[src/rtl/sid_pkg.sv]
// ----------------------------------------------------------------------------
// sid_pkg: shared constants, FSM state type and read mux for the SID SPI bank
// Rev 1.0
// ----------------------------------------------------------------------------
`default_nettype none

package sid_pkg;

  localparam int SID_FRAME_BITS = 16;

  localparam logic [2:0] SID_ADDR_FREQ_LO  = 3'd0;
  localparam logic [2:0] SID_ADDR_FREQ_HI  = 3'd1;
  localparam logic [2:0] SID_ADDR_DURATION = 3'd2;
  localparam logic [2:0] SID_ADDR_ATTACK   = 3'd3;
  localparam logic [2:0] SID_ADDR_SUSTAIN  = 3'd4;
  localparam logic [2:0] SID_ADDR_WAVEFORM = 3'd5;

  typedef enum logic [1:0] {
    IDLE   = 2'd0,
    SHIFT  = 2'd1,
    COMMIT = 2'd2
  } sid_spi_state_t;

  // Readback of the committed register state; unmapped addresses read as zero.
  function automatic logic [7:0] sid_read_mux(
    input logic [2:0]  addr,
    input logic [15:0] freq,
    input logic [7:0]  dur,
    input logic [7:0]  att,
    input logic [7:0]  sus,
    input logic [7:0]  wav
  );
    case (addr)
      SID_ADDR_FREQ_LO:  sid_read_mux = freq[7:0];
      SID_ADDR_FREQ_HI:  sid_read_mux = freq[15:8];
      SID_ADDR_DURATION: sid_read_mux = dur;
      SID_ADDR_ATTACK:   sid_read_mux = att;
      SID_ADDR_SUSTAIN:  sid_read_mux = sus;
      SID_ADDR_WAVEFORM: sid_read_mux = wav;
      default:           sid_read_mux = 8'h00;
    endcase
  endfunction

endpackage

`default_nettype wire

[src/rtl/sid_sync2.sv]
// ----------------------------------------------------------------------------
// sid_sync2: parameterised-depth single-bit synchronizer with a reset value port
// Rev 1.0
// ----------------------------------------------------------------------------
`default_nettype none

module sid_sync2 #(
  parameter int STAGES = 2
) (
  input  logic clk,
  input  logic rst_n,
  input  logic rst_val_i,
  input  logic d_i,
  output logic q_o
);

  logic [STAGES-1:0] chain_q;

  always_ff @(posedge clk) begin
    if (!rst_n) begin
      chain_q <= {STAGES{rst_val_i}};
    end else begin
      chain_q <= {chain_q[STAGES-2:0], d_i};
    end
  end

  assign q_o = chain_q[STAGES-1];

endmodule

`default_nettype wire

[src/rtl/sid_spi_regs.sv]
// ----------------------------------------------------------------------------
// sid_spi_regs: oversampled SPI mode-0 slave driving the SID voice control bus
// Rev 1.0
// ----------------------------------------------------------------------------
`default_nettype none

module sid_spi_regs
  import sid_pkg::*;
#(
  parameter int FRAME_BITS  = SID_FRAME_BITS,
  parameter int SYNC_STAGES = 2
) (
  input  logic        clk,
  input  logic        rst_n,
  input  logic        sclk,
  input  logic        cs_n,
  input  logic        mosi,
  output logic        miso,
  output logic [15:0] frequency,
  output logic [7:0]  duration,
  output logic [7:0]  attack,
  output logic [7:0]  sustain,
  output logic [7:0]  waveform
);

  logic sclk_s, cs_s, mosi_s;

  sid_sync2 #(.STAGES(SYNC_STAGES)) u_sync_sclk (
    .clk(clk), .rst_n(rst_n), .rst_val_i(1'b0), .d_i(sclk), .q_o(sclk_s));
  // Resetting cs_n low means a frame already in progress at reset release yields no falling edge.
  sid_sync2 #(.STAGES(SYNC_STAGES)) u_sync_cs (
    .clk(clk), .rst_n(rst_n), .rst_val_i(1'b0), .d_i(cs_n), .q_o(cs_s));
  sid_sync2 #(.STAGES(SYNC_STAGES)) u_sync_mosi (
    .clk(clk), .rst_n(rst_n), .rst_val_i(1'b0), .d_i(mosi), .q_o(mosi_s));

  sid_spi_state_t        state_q, state_d;
  logic                  sclk_prev_q, cs_prev_q;
  logic [4:0]            cnt_q, cnt_d;
  logic [FRAME_BITS-1:0] sr_q, sr_d;
  logic [7:0]            tx_q, tx_d;
  logic                  miso_q, miso_d;
  logic [7:0]            shadow_q, shadow_d;
  logic [15:0]           freq_q, freq_d;
  logic [7:0]            dur_q, dur_d, att_q, att_d, sus_q, sus_d, wav_q, wav_d;

  logic sclk_rise, sclk_fall, cs_rise, cs_fall;
  assign sclk_rise = sclk_s & ~sclk_prev_q;
  assign sclk_fall = ~sclk_s & sclk_prev_q;
  assign cs_rise   = cs_s & ~cs_prev_q;
  assign cs_fall   = ~cs_s & cs_prev_q;

  always_ff @(posedge clk) begin
    if (!rst_n) begin
      state_q     <= IDLE;
      sclk_prev_q <= 1'b0;
      cs_prev_q   <= 1'b0;
      cnt_q       <= '0;
      sr_q        <= '0;
      tx_q        <= '0;
      miso_q      <= 1'b0;
      shadow_q    <= '0;
      freq_q      <= '0;
      dur_q       <= '0;
      att_q       <= '0;
      sus_q       <= '0;
      wav_q       <= '0;
    end else begin
      state_q     <= state_d;
      sclk_prev_q <= sclk_s;
      cs_prev_q   <= cs_s;
      cnt_q       <= cnt_d;
      sr_q        <= sr_d;
      tx_q        <= tx_d;
      miso_q      <= miso_d;
      shadow_q    <= shadow_d;
      freq_q      <= freq_d;
      dur_q       <= dur_d;
      att_q       <= att_d;
      sus_q       <= sus_d;
      wav_q       <= wav_d;
    end
  end

  always_comb begin
    state_d  = state_q;
    cnt_d    = cnt_q;
    sr_d     = sr_q;
    tx_d     = tx_q;
    miso_d   = miso_q;
    shadow_d = shadow_q;
    freq_d   = freq_q;
    dur_d    = dur_q;
    att_d    = att_q;
    sus_d    = sus_q;
    wav_d    = wav_q;

    case (state_q)
      IDLE: begin
        if (cs_fall) begin
          cnt_d   = '0;
          sr_d    = '0;
          tx_d    = '0;
          state_d = SHIFT;
        end
      end
      SHIFT: begin
        if (cs_rise) begin
          state_d = COMMIT;
        end else if (sclk_rise) begin
          sr_d = {sr_q[FRAME_BITS-2:0], mosi_s};
          if (cnt_q != 5'd17) cnt_d = cnt_q + 5'd1;
          // On the 8th rise sr_q[6] is the W bit and sr_q[5:3] the address.
          if (cnt_q == 5'd7 && !sr_q[6])
            tx_d = sid_read_mux(sr_q[5:3], freq_q, dur_q, att_q, sus_q, wav_q);
          if (cnt_q == 5'd15) miso_d = 1'b0;
        end else if (sclk_fall && cnt_q >= 5'd8 && cnt_q <= 5'd15) begin
          miso_d = tx_q[7];
          tx_d   = {tx_q[6:0], 1'b0};
        end
      end
      COMMIT: begin
        if (cnt_q == 5'd16 && sr_q[FRAME_BITS-1]) begin
          case (sr_q[14:12])
            SID_ADDR_FREQ_LO:  shadow_d = sr_q[7:0];
            SID_ADDR_FREQ_HI:  freq_d   = {sr_q[7:0], shadow_q};
            SID_ADDR_DURATION: dur_d    = sr_q[7:0];
            SID_ADDR_ATTACK:   att_d    = sr_q[7:0];
            SID_ADDR_SUSTAIN:  sus_d    = sr_q[7:0];
            SID_ADDR_WAVEFORM: wav_d    = sr_q[7:0];
            default: ;
          endcase
        end
        state_d = IDLE;
      end
      default: state_d = IDLE;
    endcase

    if (state_d != SHIFT) miso_d = 1'b0;
  end

  assign miso      = miso_q;
  assign frequency = freq_q;
  assign duration  = dur_q;
  assign attack    = att_q;
  assign sustain   = sus_q;
  assign waveform  = wav_q;

endmodule

`default_nettype wire

[config.mk]
export PLATFORM = asap7
export DESIGN_NAME = sid_spi_regs
export DESIGN_NICKNAME = d
export VERILOG_FILES = /design/src/rtl/sid_pkg.sv /design/src/rtl/sid_sync2.sv /design/src/rtl/sid_spi_regs.sv
export SDC_FILE = /design/constraint.sdc
export NUM_CORES = 1
export LEC_CHECK = 0
export ABC_CLOCK_PERIOD_IN_PS = 400
export BUFFER_PORTS_ARGS = -buffer_cell BUFx2_ASAP7_75t_R
export CORE_MARGIN = 1.2
export CORE_UTILIZATION = 45
export CORNER = TC
export DETAILED_ROUTE_END_ITERATION = 12
export GPL_TIMING_DRIVEN = 0
export PLACE_DENSITY = 0.76
export SYNTH_ARGS = -nofsm -noshare
export SYNTH_HDL_FRONTEND = slang
export SYNTH_SLANG_ARGS = --single-unit
[constraint.sdc]
# times in ps, capacitances in fF
create_clock -name clk -period 400 [get_ports clk]
set_clock_uncertainty 20 [all_clocks]
set_input_delay 0 -clock clk [delete_from_list [all_inputs] [get_ports clk]]
set_output_delay 0 -clock clk [all_outputs]
set_load 2 [all_outputs]
### Yosys cells after proc, flatten, opt, wreduce, memory -nomap -nowiden

Index checks and enable logic that the tools add are counted.

* add/sub/neg operators: 1
* magnitude comparators: 2
* equal/unequal tests: 24
* muxes and demuxes: 22
* bitwise logic cells: 10
* reductions and logical operators: 21

Operators with widths (count)
* $mux 16: 3
* $pmux 8 s6: 1
* $mux 8: 5
* $pmux 16 s2: 1
* $mux 5: 4
* $reduce_and 3->1: 6
* $pmux 8 s2: 1
* $eq 3x2->1 const B: 4
* $eq 3x3->1 const B: 4
* $pmux 5 s2: 1
* $reduce_and 5->1: 2
* $ne 2x2->1 const B: 4
* $reduce_and 4->1: 2
* $eq 3x1->1 const B: 2
* $logic_not 3->1: 2
* $ne 3x3->1 const B: 2
* $not 1->1: 6
* $add 5x1->5 const B: 1
* $eq 5x3->1 const B: 1
* $eq 5x4->1 const B: 1
* $eq 5x5->1 const B: 1
* $ge 5x4->1 const B: 1
* $le 5x4->1 const B: 1
* $ne 5x5->1 const B: 1
* 12 further kinds: 23

* register bits after elaboration: 96
* bits of input ports: 5
* output and inout bits: 49

### Longest topological paths before layout

Gate-level depths: netlist of run 1.

* word-level depth: 8
* mapped depth: 8

### By module

A second synthesis of run 1 with hierarchy kept.

* cell total of the unflattened synthesis: 526
* area total of the unflattened synthesis: 66.981 um2

Modules (own cells, without submodules)
* sid_spi_regs: times used 1, cells an instance 502, area an instance 63.656 um2
* sid_sync2: times used 3, cells an instance 8, area an instance 1.108 um2

### Worst setup path before layout of run 1

No wires, ideal clock.

* path kind: reg-to-reg
* start: register state_q[1]
* end: register wav_q[7] (netlist: waveform[7])
* setup time: 20.1 ps
* arrival time: 266.1 ps
* setup slack: 93.8 ps
* cell stages (with the launch flop): 8
* buffers on the path: 2
* clock period less this slack: 306.2 ps
* cell sequence: DFFHQNx1 OR2x2 OR5x1 OR4x1 BUFx6f BUFx6f NAND2x1 OA211x2

* cells in the longest elaborated chain, start to end: 2

Ends and longest elaborated chain
* start, declared: RTL line sid_spi_regs.sv:36 `sid_spi_state_t state_q, state_d;`
* start signal, assigned: RTL line sid_spi_regs.sv:68 `state_q <= state_d;`
* $eq 2x2->1: RTL line sid_spi_regs.sv:97 `case (state_q)`
* $reduce_and 3->1 (no line)
* end signal, assigned: RTL line sid_spi_regs.sv:80 `wav_q <= wav_d;`
* end, declared: RTL line sid_spi_regs.sv:44 `logic [7:0] dur_q, dur_d, att_q, att_d, sus_q, sus_d, wav_q, wav_d;`

No other way between the ends.
A chain may end at the register's enable or synchronous reset.

### Worst setup path in the final report of run 1

* start: register state_q[0]
* end: register cnt_q[2]

* cells in the longest elaborated chain, start to end: 3
* elaborated cells between the ends (all ways): 9

Ends and longest elaborated chain
* $eq 2x1->1 / $logic_not 2->1 (equally long branches): RTL line sid_spi_regs.sv:97
* $ne 2x2->1 (no line) / $reduce_bool 2->1 (equally long branches)
* $reduce_and 5->1 (no line)
* end signal, assigned: RTL line sid_spi_regs.sv:71 `cnt_q <= cnt_d;`
* end, declared: RTL line sid_spi_regs.sv:38 `logic [4:0] cnt_q, cnt_d;`

Several ways; a longest one is shown, not always the timed one.

==> flow_summary.json, run 1 <==
{
  "status": "completed",
  "hp-start": "mosi",
  "netlist_instances": 524,
  "core_area_um2": 143.7,
  "area.growth.synth_to_final_pct": 14.39,
  "rsz0062_at_grt": "false",
  "min_to": "u_sync_mosi.chain_q[0]",
  "crit_arrival_ps": 362,
  "cts_resized": 0,
  "synthArstFlopShare_pct": 0,
  "tritoncts": "done",
  "end_kind": "register",
  "ir_drop_mv": 1.923,
  "r2r-start": "state_q[0]",
  "avgSynthCellArea_um2": 0.1273,
  "grt_pass1_vias": 4473,
  "multi_input_area_um2": 30.62,
  "reg2regPathDepth": 7,
  "crit_type": "register to register",
  "postRouteAntennaNets": 0,
  "finalSetupTns_ps": 0,
  "clock-sinks": 96,
  "ios": 54,
  "worstReg2RegEnd": "cnt_q[2]",
  "yosysSeqAreaShare_pct": 41.98,
  "synth_fa_ha_area_share_pct": 0,
  "io_buffers": 53,
  "required_ps": 433,
  "p_per_area_nw_per_um2": 6186,
  "p_int_mw": 0.3677,
  "hold_path.class": "input port to register",
  "syn_area_um2": 66.69,
  "first_pass_iters": 4,
  "placed_cell_area_um2": 73.12,
  "place_congestion": 0.5672,
  "hold_depth": 7,
  "drt-total-wl_um": 1456,
  "grt_util_all_layers_pct": 8.403,
  "ctsRootBufferMaster": "BUFx4",
  "regArea_um2": 27.99,
  "switching_share_pct": 22.06,
  "critPathMaxFanout": 10,
  "place_ws_ps": 73.80,
  "num-nets-final": 612,
  "cts_buffers": 9,
  "fin_ws_ps": 71.46,
  "vias": 4997,
  "die_h_um": 14.57,
  "setup_viol": 0,
  "max_freq_ghz": 3.044,
  "vias_per_cell": 7.139,
  "comb_power_share_pct": 4.0,
  "utilization_pct": 53.08,
  "synth_seq_cells": 96,
  "power.leakage_nw": 82.09,
  "die-area_um2": 212.4,
  "instances_no_fill": 700,
  "ys_warn_count": 1,
  "startpoint_type": "register",
  "clkSlewWorstSetupHoldPaths_ps": 26,
  "reg2reg_slack_ps": 71,
  "fin_area_um2": 76.28,
  "synth-main-ff-cell": "DFFHQNx1",
  "hold_viol_final": 0,
  "synth_xor_area_share_pct": 0.2405,
  "clockBufferDepth": 2,
  "cts_max_level": 3,
  "synth_comb_area_leader": "simple AND/OR/NAND/NOR gates",
  "drt_iter0_drc": 106,
  "nFillCells": 728,
  "start_util_pct": 46.41,
  "grt_pass1_wl_um": 2245,
  "die_w_um": 14.57,
  "drive_above_1_share_pct": 41.83,
  "finalMaxSlewViolations": 0,
  "grt_remaining_overflow": 0,
  "synth_compound_area_share_pct": 22.72,
  "switchingPower_mw": 0.1041,
  "p_seq_share_pct": 60.2,
  "power_frac_clock_pct": 35.9,
  "worst_slew_pin_slew_ps": 70.74,
  "syn_nets": 529,
  "period_share_pct": 82.14,
  "synthSimpleGateAreaFrac_pct": 22.96,
  "post_drt_wl_per_cell_um": 2.080,
  "hold_slack_ps": 14.25,
  "finalCriticalPeriod_ps": 328.5,
  "max_slew_margin_pct": 77.89,
  "grt_max_degree": 15,
  "dp.cells": 665,
  "clk-insertion-delay-late_ps": 67,
  "dpl.hpwl_um": 1062,
  "num_rows": 44,
  "power_mw": 0.4719,
  "post-route-drc-count": 0,
  "cap_violations": 0,
  "ys_types": 30,
  "antenna_cells": 0
}
==> per-layer routing <==
layer  GRT usage (%)  routed length (µm)  vias to the layer above
M2             19.05                 567                     2710
M7                 0                   0                        -
M3             17.06                 720                      311
M5             2.915                  45                        0
M6                 0                   0                        0
M4             1.750                 123                       47
M1                 -                   -                     1929
==> cells in the mapped netlist (6+ instances only) <==
master,count,area share [%]
OA211x2,67,12
AND3x1,14,1.8
BUFx6f,13,2.8
AND2x2,37,4.9
INVx1,87,5.7
OR4x1,8,1.2
BUFx2,27,3.0
AO21x1,14,1.8
NAND2x1,72,9.4
OA21x2,11,1.7
AND4x1,9,1.4
OR3x1,6,0.79
DFFHQNx1,96,42
OAI22x1,16,3.5
AO32x1,18,3.1
NOR2x1,10,1.3
==> what timing repair did <==
item | CTS | global route
hold buffers | 19 | 0
setup buffers | 0 | 0
hold endpoints to repair | 59 | 0
==> layout make-up <==
class                      instances  area share, %
inverter                          87          4.989
tap                               88          3.364
multi-input combinational        297          40.14
clock inverter                     1        0.09557
clock buffer                      15          2.236
buffer                            44          5.600
sequential                        96          36.70
timing repair buffer              72          6.881
==> placed cells by master, fill, tap and decap left out, types with 4 or more instances in the layout <==
cell type  instances
BUFx2            101
DFFHQNx1          96
INVx1             87
NAND2x1           72
OA211x2           67
AND2x2            37
AO32x1            18
OAI22x1           16
AO21x1            14
AND3x1            14
BUFx6f            13
OA21x2            11
NOR2x1            10
AND4x1             9
BUFx4              9
OR4x1              8
OR3x1              6
BUFx4f             4
==> power groups by stage <==
stage	combinational [mW]	sequential [mW]	clock (mW)
2_1_floorplan	0.0124	0.296	0
3_3_place_gp	0.0154	0.296	0
3_5_place_dp	0.0156	0.296	0
4_1_cts	0.0188	0.284	0.169
5_1_grt	0.0198	0.284	0.179
6_report	0.0188	0.284	0.169
==> critical path, cell delays in order, from the launching register on <==
cell      delay (ps)
DFFHQNx1          83
INVx1             24
OA211x2           43
BUFx2             28
AO21x1            38
BUFx6f            31
NAND2x1           16
AND4x1            32
==> cells by family (layout without fill, tap and decap cells) <==
kind of cell    after synthesis  count (layout)
xor+xnor                      1               1
flops                        96              96
buf+inv                     131             219
compound gates              130             130
simple gates                166             166
==> worst max-delay path by stage <==
stage,depth (start not counted),endpoint,slack (ps),from
final,7,cnt_q[2],71,state_q[0]
after global routing,7,cnt_q[2],59,state_q[0]
after CTS,7,sr_q[13],71,state_q[0]
after detailed placement,7,cnt_q[2],74,state_q[0]
after global placement,7,cnt_q[2],78,state_q[0]
after floorplan,7,waveform[7],94,state_q[1]
==> registers in the layout, summed over array words and instances, names as in the netlist, 8 cells and up <==
name and flops:
sr_q 16, waveform 8, sustain 8, attack 8, duration 8, shadow_q 8, frequency 16, tx_q 8
Note: power is estimated with default switching activity, not from simulation.
==> run 2, diff against run 1 <==
--- a/config.mk
+++ b/config.mk
@@ -5,7 +5,7 @@
 export SDC_FILE = /design/constraint.sdc
 export NUM_CORES = 1
 export LEC_CHECK = 0
-export ABC_CLOCK_PERIOD_IN_PS = 400
+export ABC_CLOCK_PERIOD_IN_PS = 340
 export BUFFER_PORTS_ARGS = -buffer_cell BUFx2_ASAP7_75t_R
 export CORE_MARGIN = 1.2
 export CORE_UTILIZATION = 45
==> constraint.sdc (replaced) <==
# times in ps, capacitances in fF
create_clock -name clk -period 340 [get_ports clk]
set_clock_uncertainty 20 [all_clocks]
set_input_delay 0 -clock clk [delete_from_list [all_inputs] [get_ports clk]]
set_output_delay 0 -clock clk [all_outputs]
set_load 2 [all_outputs]
==> run 2 against run 1 <==
- sequential cell count did not move
- via count up 0.30%
- maximum frequency rose by 2.7%
- die area did not move
- setup slack lost 51 ps
- design area barely moved
- critical path depth stayed put
- worst hold slack better by 0.46 ps
- global-route usage did not move
- clock power increased by 18%
- first-iteration DRC count grew 22%
==> flow_summary.json, run 2 (synthesized netlist as in run 1, its figures left out) <==
{
  "status": "completed",
  "place_congestion": 0.5672,
  "clkSlewWorstSetupHoldPaths_ps": 26,
  "hold_viol_final": 0,
  "grt_pass1_wl_um": 2245,
  "final_common_cell": "BUFx2",
  "grt_util_all_layers_pct": 8.403,
  "end_kind": "register",
  "worst_slew_pin_slew_ps": 65.92,
  "clk-insertion-delay-late_ps": 67,
  "wl_m4_um": 129,
  "vias_per_cell": 7.160,
  "period_share_pct": 94.08,
  "die_h_um": 14.57,
  "finalSetupTns_ps": 0,
  "grt_pass1_vias": 4473,
  "max_freq_ghz": 3.126,
  "finalCriticalPeriod_ps": 319.9,
  "core_area_um2": 143.7,
  "post-route-drc-count": 0,
  "dp.cells": 665,
  "required_ps": 375,
  "dpl.hpwl_um": 1062,
  "die_w_um": 14.57,
  "io_buffers": 53,
  "critPathBufInv": 2,
  "max_slew_margin_pct": 79.40,
  "slowest_stage": "DFFHQNx1",
  "m2Wirelength_um": 560,
  "num_rows": 44,
  "post_drt_wl_per_cell_um": 2.076,
  "area.growth.synth_to_final_pct": 14.41,
  "tritoncts": "done",
  "p_per_area_nw_per_um2": 7279,
  "postRouteAntennaNets": 0,
  "antenna_cells": 0,
  "rsz0062_at_grt": "false",
  "crit_type": "register to register",
  "first_pass_iters": 4,
  "crit_family": "simple AND/OR/NAND/NOR gates",
  "finalMaxSlewViolations": 0,
  "clock-sinks": 96,
  "crit_top_cell": "BUFx6f",
  "vias": 5012,
  "utilization_pct": 53.09,
  "hold_path.class": "input port to register",
  "drt-total-wl_um": 1453,
  "cts_max_level": 3,
  "startpoint_type": "register",
  "cts_buffers": 9,
  "crit_arrival_ps": 355,
  "ir_drop_mv": 2.251,
  "grt_max_degree": 15,
  "start_util_pct": 46.41,
  "dr_wl_m3_um": 718,
  "drive_above_1_share_pct": 41.99,
  "post-cts-setup-buffers": 0,
  "mostFrequentLayoutCells": "BUFx2, DFFHQNx1, INVx1",
  "max_stage_delay_ps": 73,
  "ctsRootBufferMaster": "BUFx4",
  "ios": 54,
  "instances_no_fill": 700,
  "clockBufferDepth": 2,
  "die-area_um2": 212.4,
  "num-nets-final": 612,
  "power_mw": 0.5553,
  "path_cells": "OR2x2 > OR5x1 > OR4x1 > BUFx6f > BUFx6f > NAND2x1 > OA211x2",
  "critPathMaxFanout": 10,
  "grt_remaining_overflow": 0,
  "cap_violations": 0,
  "drt_iter0_drc": 129,
  "setup_viol": 0,
  "power.leakage_nw": 82.14
}
==> run 2: cell types whose count changed in the layout (fill, tap and decap cells not counted) <==
cell	before	now
DFFHQNx1	96	95
DFFHQNx2	0	1
==> run 2: path summary, 6_finish.rpt <==
path,startpoint,end,slack (ps),cells past startpoint
worst max-delay path,state_q[1],waveform[7],20,7
worst min-delay path,mosi,u_sync_mosi.chain_q[0],15,7
worst max register to register,state_q[1],waveform[7],20,7
worst min register to register,u_sync_mosi.chain_q[0],u_sync_mosi.chain_q[1],24,1
==> run 2: cell type report <==
cell class / count / area (µm²)
buffer: 44 / 4.272
inverter: 87 / 3.805
clock inverter: 1 / 0.07290
multi-input combinational: 297 / 30.62
tap: 88 / 2.566
fill: 727 / 67.40
clock buffer: 15 / 1.706
timing repair buffer: 72 / 5.249
sequential: 96 / 28.01
==> run 2: tightest hold or removal path, delay by kind of cell <==
family	cells	cell delay (ps)
buffers and inverters	6	99
and+or+nand+nor	1	17
==> run 2: repair_timing <==
item / 4_1_cts / 5_1_grt
hold endpoints to repair: 59 / 0
gates resized for setup: 0 / 1
hold buffers: 19 / 0
setup endpoints to repair: 0 / 3
==> run 2: per-stage QoR <==
step	hold WS (ps)	cell area, µm²	setup WS [ps]
6_report	14.71	76.30	20.14
5_1_grt	10.94	76.30	12.58
4_1_cts	11.78	76.28	11.50
3_5_place_dp	2.700	73.12	13.80
3_3_place_gp	2.570	73.12	17.81
2_1_floorplan	-13.95	66.69	33.83
==> run 2: where the power goes <==
part / internal [mW] / switching, mW / total (mW) / leakage [nW]
clock: 0.0899 / 0.109 / 0.199 / 2.17
combinational: 0.00979 / 0.0123 / 0.0221 / 58.9
sequential: 0.333 / 0.00104 / 0.334 / 21.1
==> run 2: layer usage <==
metal | up-vias | share of wire (%) | GRT usage (%)
M1 | 1929 | - | -
M2 | 2726 | 39 | 19.05
M3 | 308 | 49 | 17.06
M4 | 49 | 8.9 | 1.750
M5 | 0 | 3.2 | 2.915
M6 | 0 | 0 | 0
M7 | - | 0 | 0
==> run 3, diff against run 2 <==
--- a/config.mk
+++ b/config.mk
@@ -7,12 +7,13 @@
 export LEC_CHECK = 0
 export ABC_CLOCK_PERIOD_IN_PS = 340
 export BUFFER_PORTS_ARGS = -buffer_cell BUFx2_ASAP7_75t_R
+export CAP_MARGIN = 20
 export CORE_MARGIN = 1.2
-export CORE_UTILIZATION = 45
+export CORE_UTILIZATION = 59
 export CORNER = TC
 export DETAILED_ROUTE_END_ITERATION = 12
 export GPL_TIMING_DRIVEN = 0
-export PLACE_DENSITY = 0.76
+export PLACE_DENSITY = 0.92
 export SYNTH_ARGS = -nofsm -noshare
 export SYNTH_HDL_FRONTEND = slang
 export SYNTH_SLANG_ARGS = --single-unit
==> run 3 against run 2 <==
- critical path depth is the same
- register-to-register slack lost 11 ps
- sequential share of layout area grew 0.19 points
- via count shrank 0.96%
- die area shrank 20%
- routed wire length shrank 3.0%
- clock power shrank 12%
- worst hold slack lost 7.9 ps
==> flow_summary.json, run 3 (synthesized netlist as in run 1, its figures left out) <==
{
  "required_ps": 380,
  "critPathMaxFanout": 10,
  "die_w_um": 13.03,
  "max_stage_delay_ps": 80,
  "power.leakage_nw": 81.95,
  "crit_arrival_ps": 371,
  "finalSetupTns_ps": 0,
  "worst_slew_pin_slew_ps": 70.07,
  "grtUsagem2_pct": 21.17,
  "core_area_um2": 108.6,
  "crit_cells": 7,
  "dpl.hpwl_um": 1046,
  "first_pass_iters": 4,
  "reg2regPathDepth": 7,
  "cap_violations": 0,
  "final_common_cell": "BUFx2",
  "post_drt_wl_per_cell_um": 2.039,
  "grt_pass1_vias": 4622,
  "end_kind": "register",
  "place_congestion": 0.5804,
  "post-cts-setup-buffers": 0,
  "antenna_cells": 0,
  "cts_buffers": 9,
  "worstReg2RegEnd": "waveform[7]",
  "ios": 54,
  "finalCriticalPeriod_ps": 331.2,
  "ir_drop_mv": 4.208,
  "tritoncts": "done",
  "start_util_pct": 61.41,
  "r2r-start": "state_q[1]",
  "reg2reg_slack_ps": 9,
  "cp-startpoint": "state_q[1]",
  "drt_iter0_drc": 135,
  "grt_pass1_wl_um": 2208,
  "clkSlewWorstSetupHoldPaths_ps": 45,
  "drive_above_1_share_pct": 42.28,
  "crit_type": "register to register",
  "num_rows": 38,
  "crit_top_cell": "BUFx6f",
  "critPathBufInv": 2,
  "grt_util_all_layers_pct": 10.30,
  "num-nets-final": 615,
  "grt_remaining_overflow": 0,
  "p_per_area_nw_per_um2": 6995,
  "top_usage_layer": "M3",
  "path_cells": "OR2x2 > OR5x1 > OR4x1 > BUFx6f > BUFx6f > NAND2x1 > OA211x2",
  "use_m4_pct": 3.384,
  "io_buffers": 53,
  "finalMaxSlewViolations": 0,
  "clk-insertion-delay-late_ps": 72,
  "grt_max_degree": 16,
  "max_slew_margin_pct": 78.10,
  "ctsRootBufferMaster": "BUFx2",
  "mostFrequentLayoutCells": "BUFx2, DFFHQNx1, INVx1",
  "slowest_stage": "DFFHQNx1",
  "max_freq_ghz": 3.019,
  "cts_max_level": 3,
  "period_share_pct": 97.42,
  "grt_util_m3_pct": 22.56,
  "nFillCells": 510,
  "die_h_um": 13.03,
  "hold_viol_final": 0,
  "postRouteAntennaNets": 0,
  "die-area_um2": 169.8,
  "rsz0062_at_grt": "false",
  "hold_path.class": "input port to register",
  "vias": 4964,
  "regArea_um2": 28.01,
  "clock-sinks": 96,
  "clockBufferDepth": 2,
  "setup_viol": 0,
  "drt-total-wl_um": 1409,
  "vias_per_cell": 7.184,
  "startpoint_type": "register",
  "crit_family": "simple AND/OR/NAND/NOR gates",
  "post-route-drc-count": 0,
  "worstSetupEndpoint": "waveform[7]",
  "hold_slack_ps": 6.764,
  "multi_input_area_um2": 30.62,
  "area.growth.synth_to_final_pct": 13.82,
  "status": "completed"
}
-- run 3: cell count changes in the layout (fill, tap and decap cells not counted) --
| cell | change |
|---|---|
| INVx3 | +1 |
| INVx6 | +1 |
| BUFx4 | -9 |
| BUFx2 | +11 |
| BUFx4f | -1 |
-- run 3: worst min-delay path by stage --
stage | from | end | slack (ps) | cells past startpoint
2_1_floorplan | cs_n | u_sync_cs.chain_q[0] | -14 | 1
3_3_place_gp | cs_n | u_sync_cs.chain_q[0] | 3 | 2
3_5_place_dp | cs_n | u_sync_cs.chain_q[0] | 3 | 2
4_1_cts | cs_n | u_sync_cs.chain_q[0] | 0.4 | 7
5_1_grt | mosi | u_sync_mosi.chain_q[0] | 2 | 7
6_report | mosi | u_sync_mosi.chain_q[0] | 7 | 7
-- run 3: final cells by class --
cell class                 count  area share [%]
multi-input combinational    297           40.34
sequential                    96           36.90
timing repair buffer          75           7.203
buffer                        44           5.628
inverter                      87           5.013
tap                           76           2.920
clock buffer                  13           1.652
clock inverter                 3          0.3458
-- run 3: report_power, final --
part | internal [mW] | switching [mW]
registers | 0.332 | 0.00106
clock network | 0.0640 | 0.111
logic | 0.0102 | 0.0124
-- run 3: routing by layer --
| layer | routed length, µm | vias up |
|---|---|---|
| M7 | 0 | - |
| M6 | 0 | 0 |
| M5 | 47 | 0 |
| M4 | 168 | 55 |
| M3 | 735 | 373 |
| M2 | 457 | 2601 |
| M1 | - | 1935 |
-- run 3: worst register-to-register path, delay by kind of cell, from the launching register on --
family,cells,stage delay [ps]
compound gates,1,28
buf+inv,2,51
simple gates,4,141
flops,1,80
-- run 3: metrics by stage --
step	util, %	instances	setup WS (ps)	total power, mW	cell area (µm²)
after global routing	69.90	691	3.724	0.5420	75.90
after global placement	67.01	653	18.66	0.3664	72.77
after detailed placement	67.01	653	11.27	0.3668	72.77
after floorplan	-	524	33.83	0.3630	66.69
final	69.90	691	8.763	0.5309	75.90
after CTS	69.75	689	5.337	0.5308	75.74
-- run 3: what timing repair did --
| action | 4_1_cts | 5_1_grt |
|---|---|---|
| hold buffers | 20 | 2 |
| endpoints found under the hold margin | 76 | 2 |
| gates resized for setup | 0 | 1 |
| setup endpoints to repair | 0 | 8 |
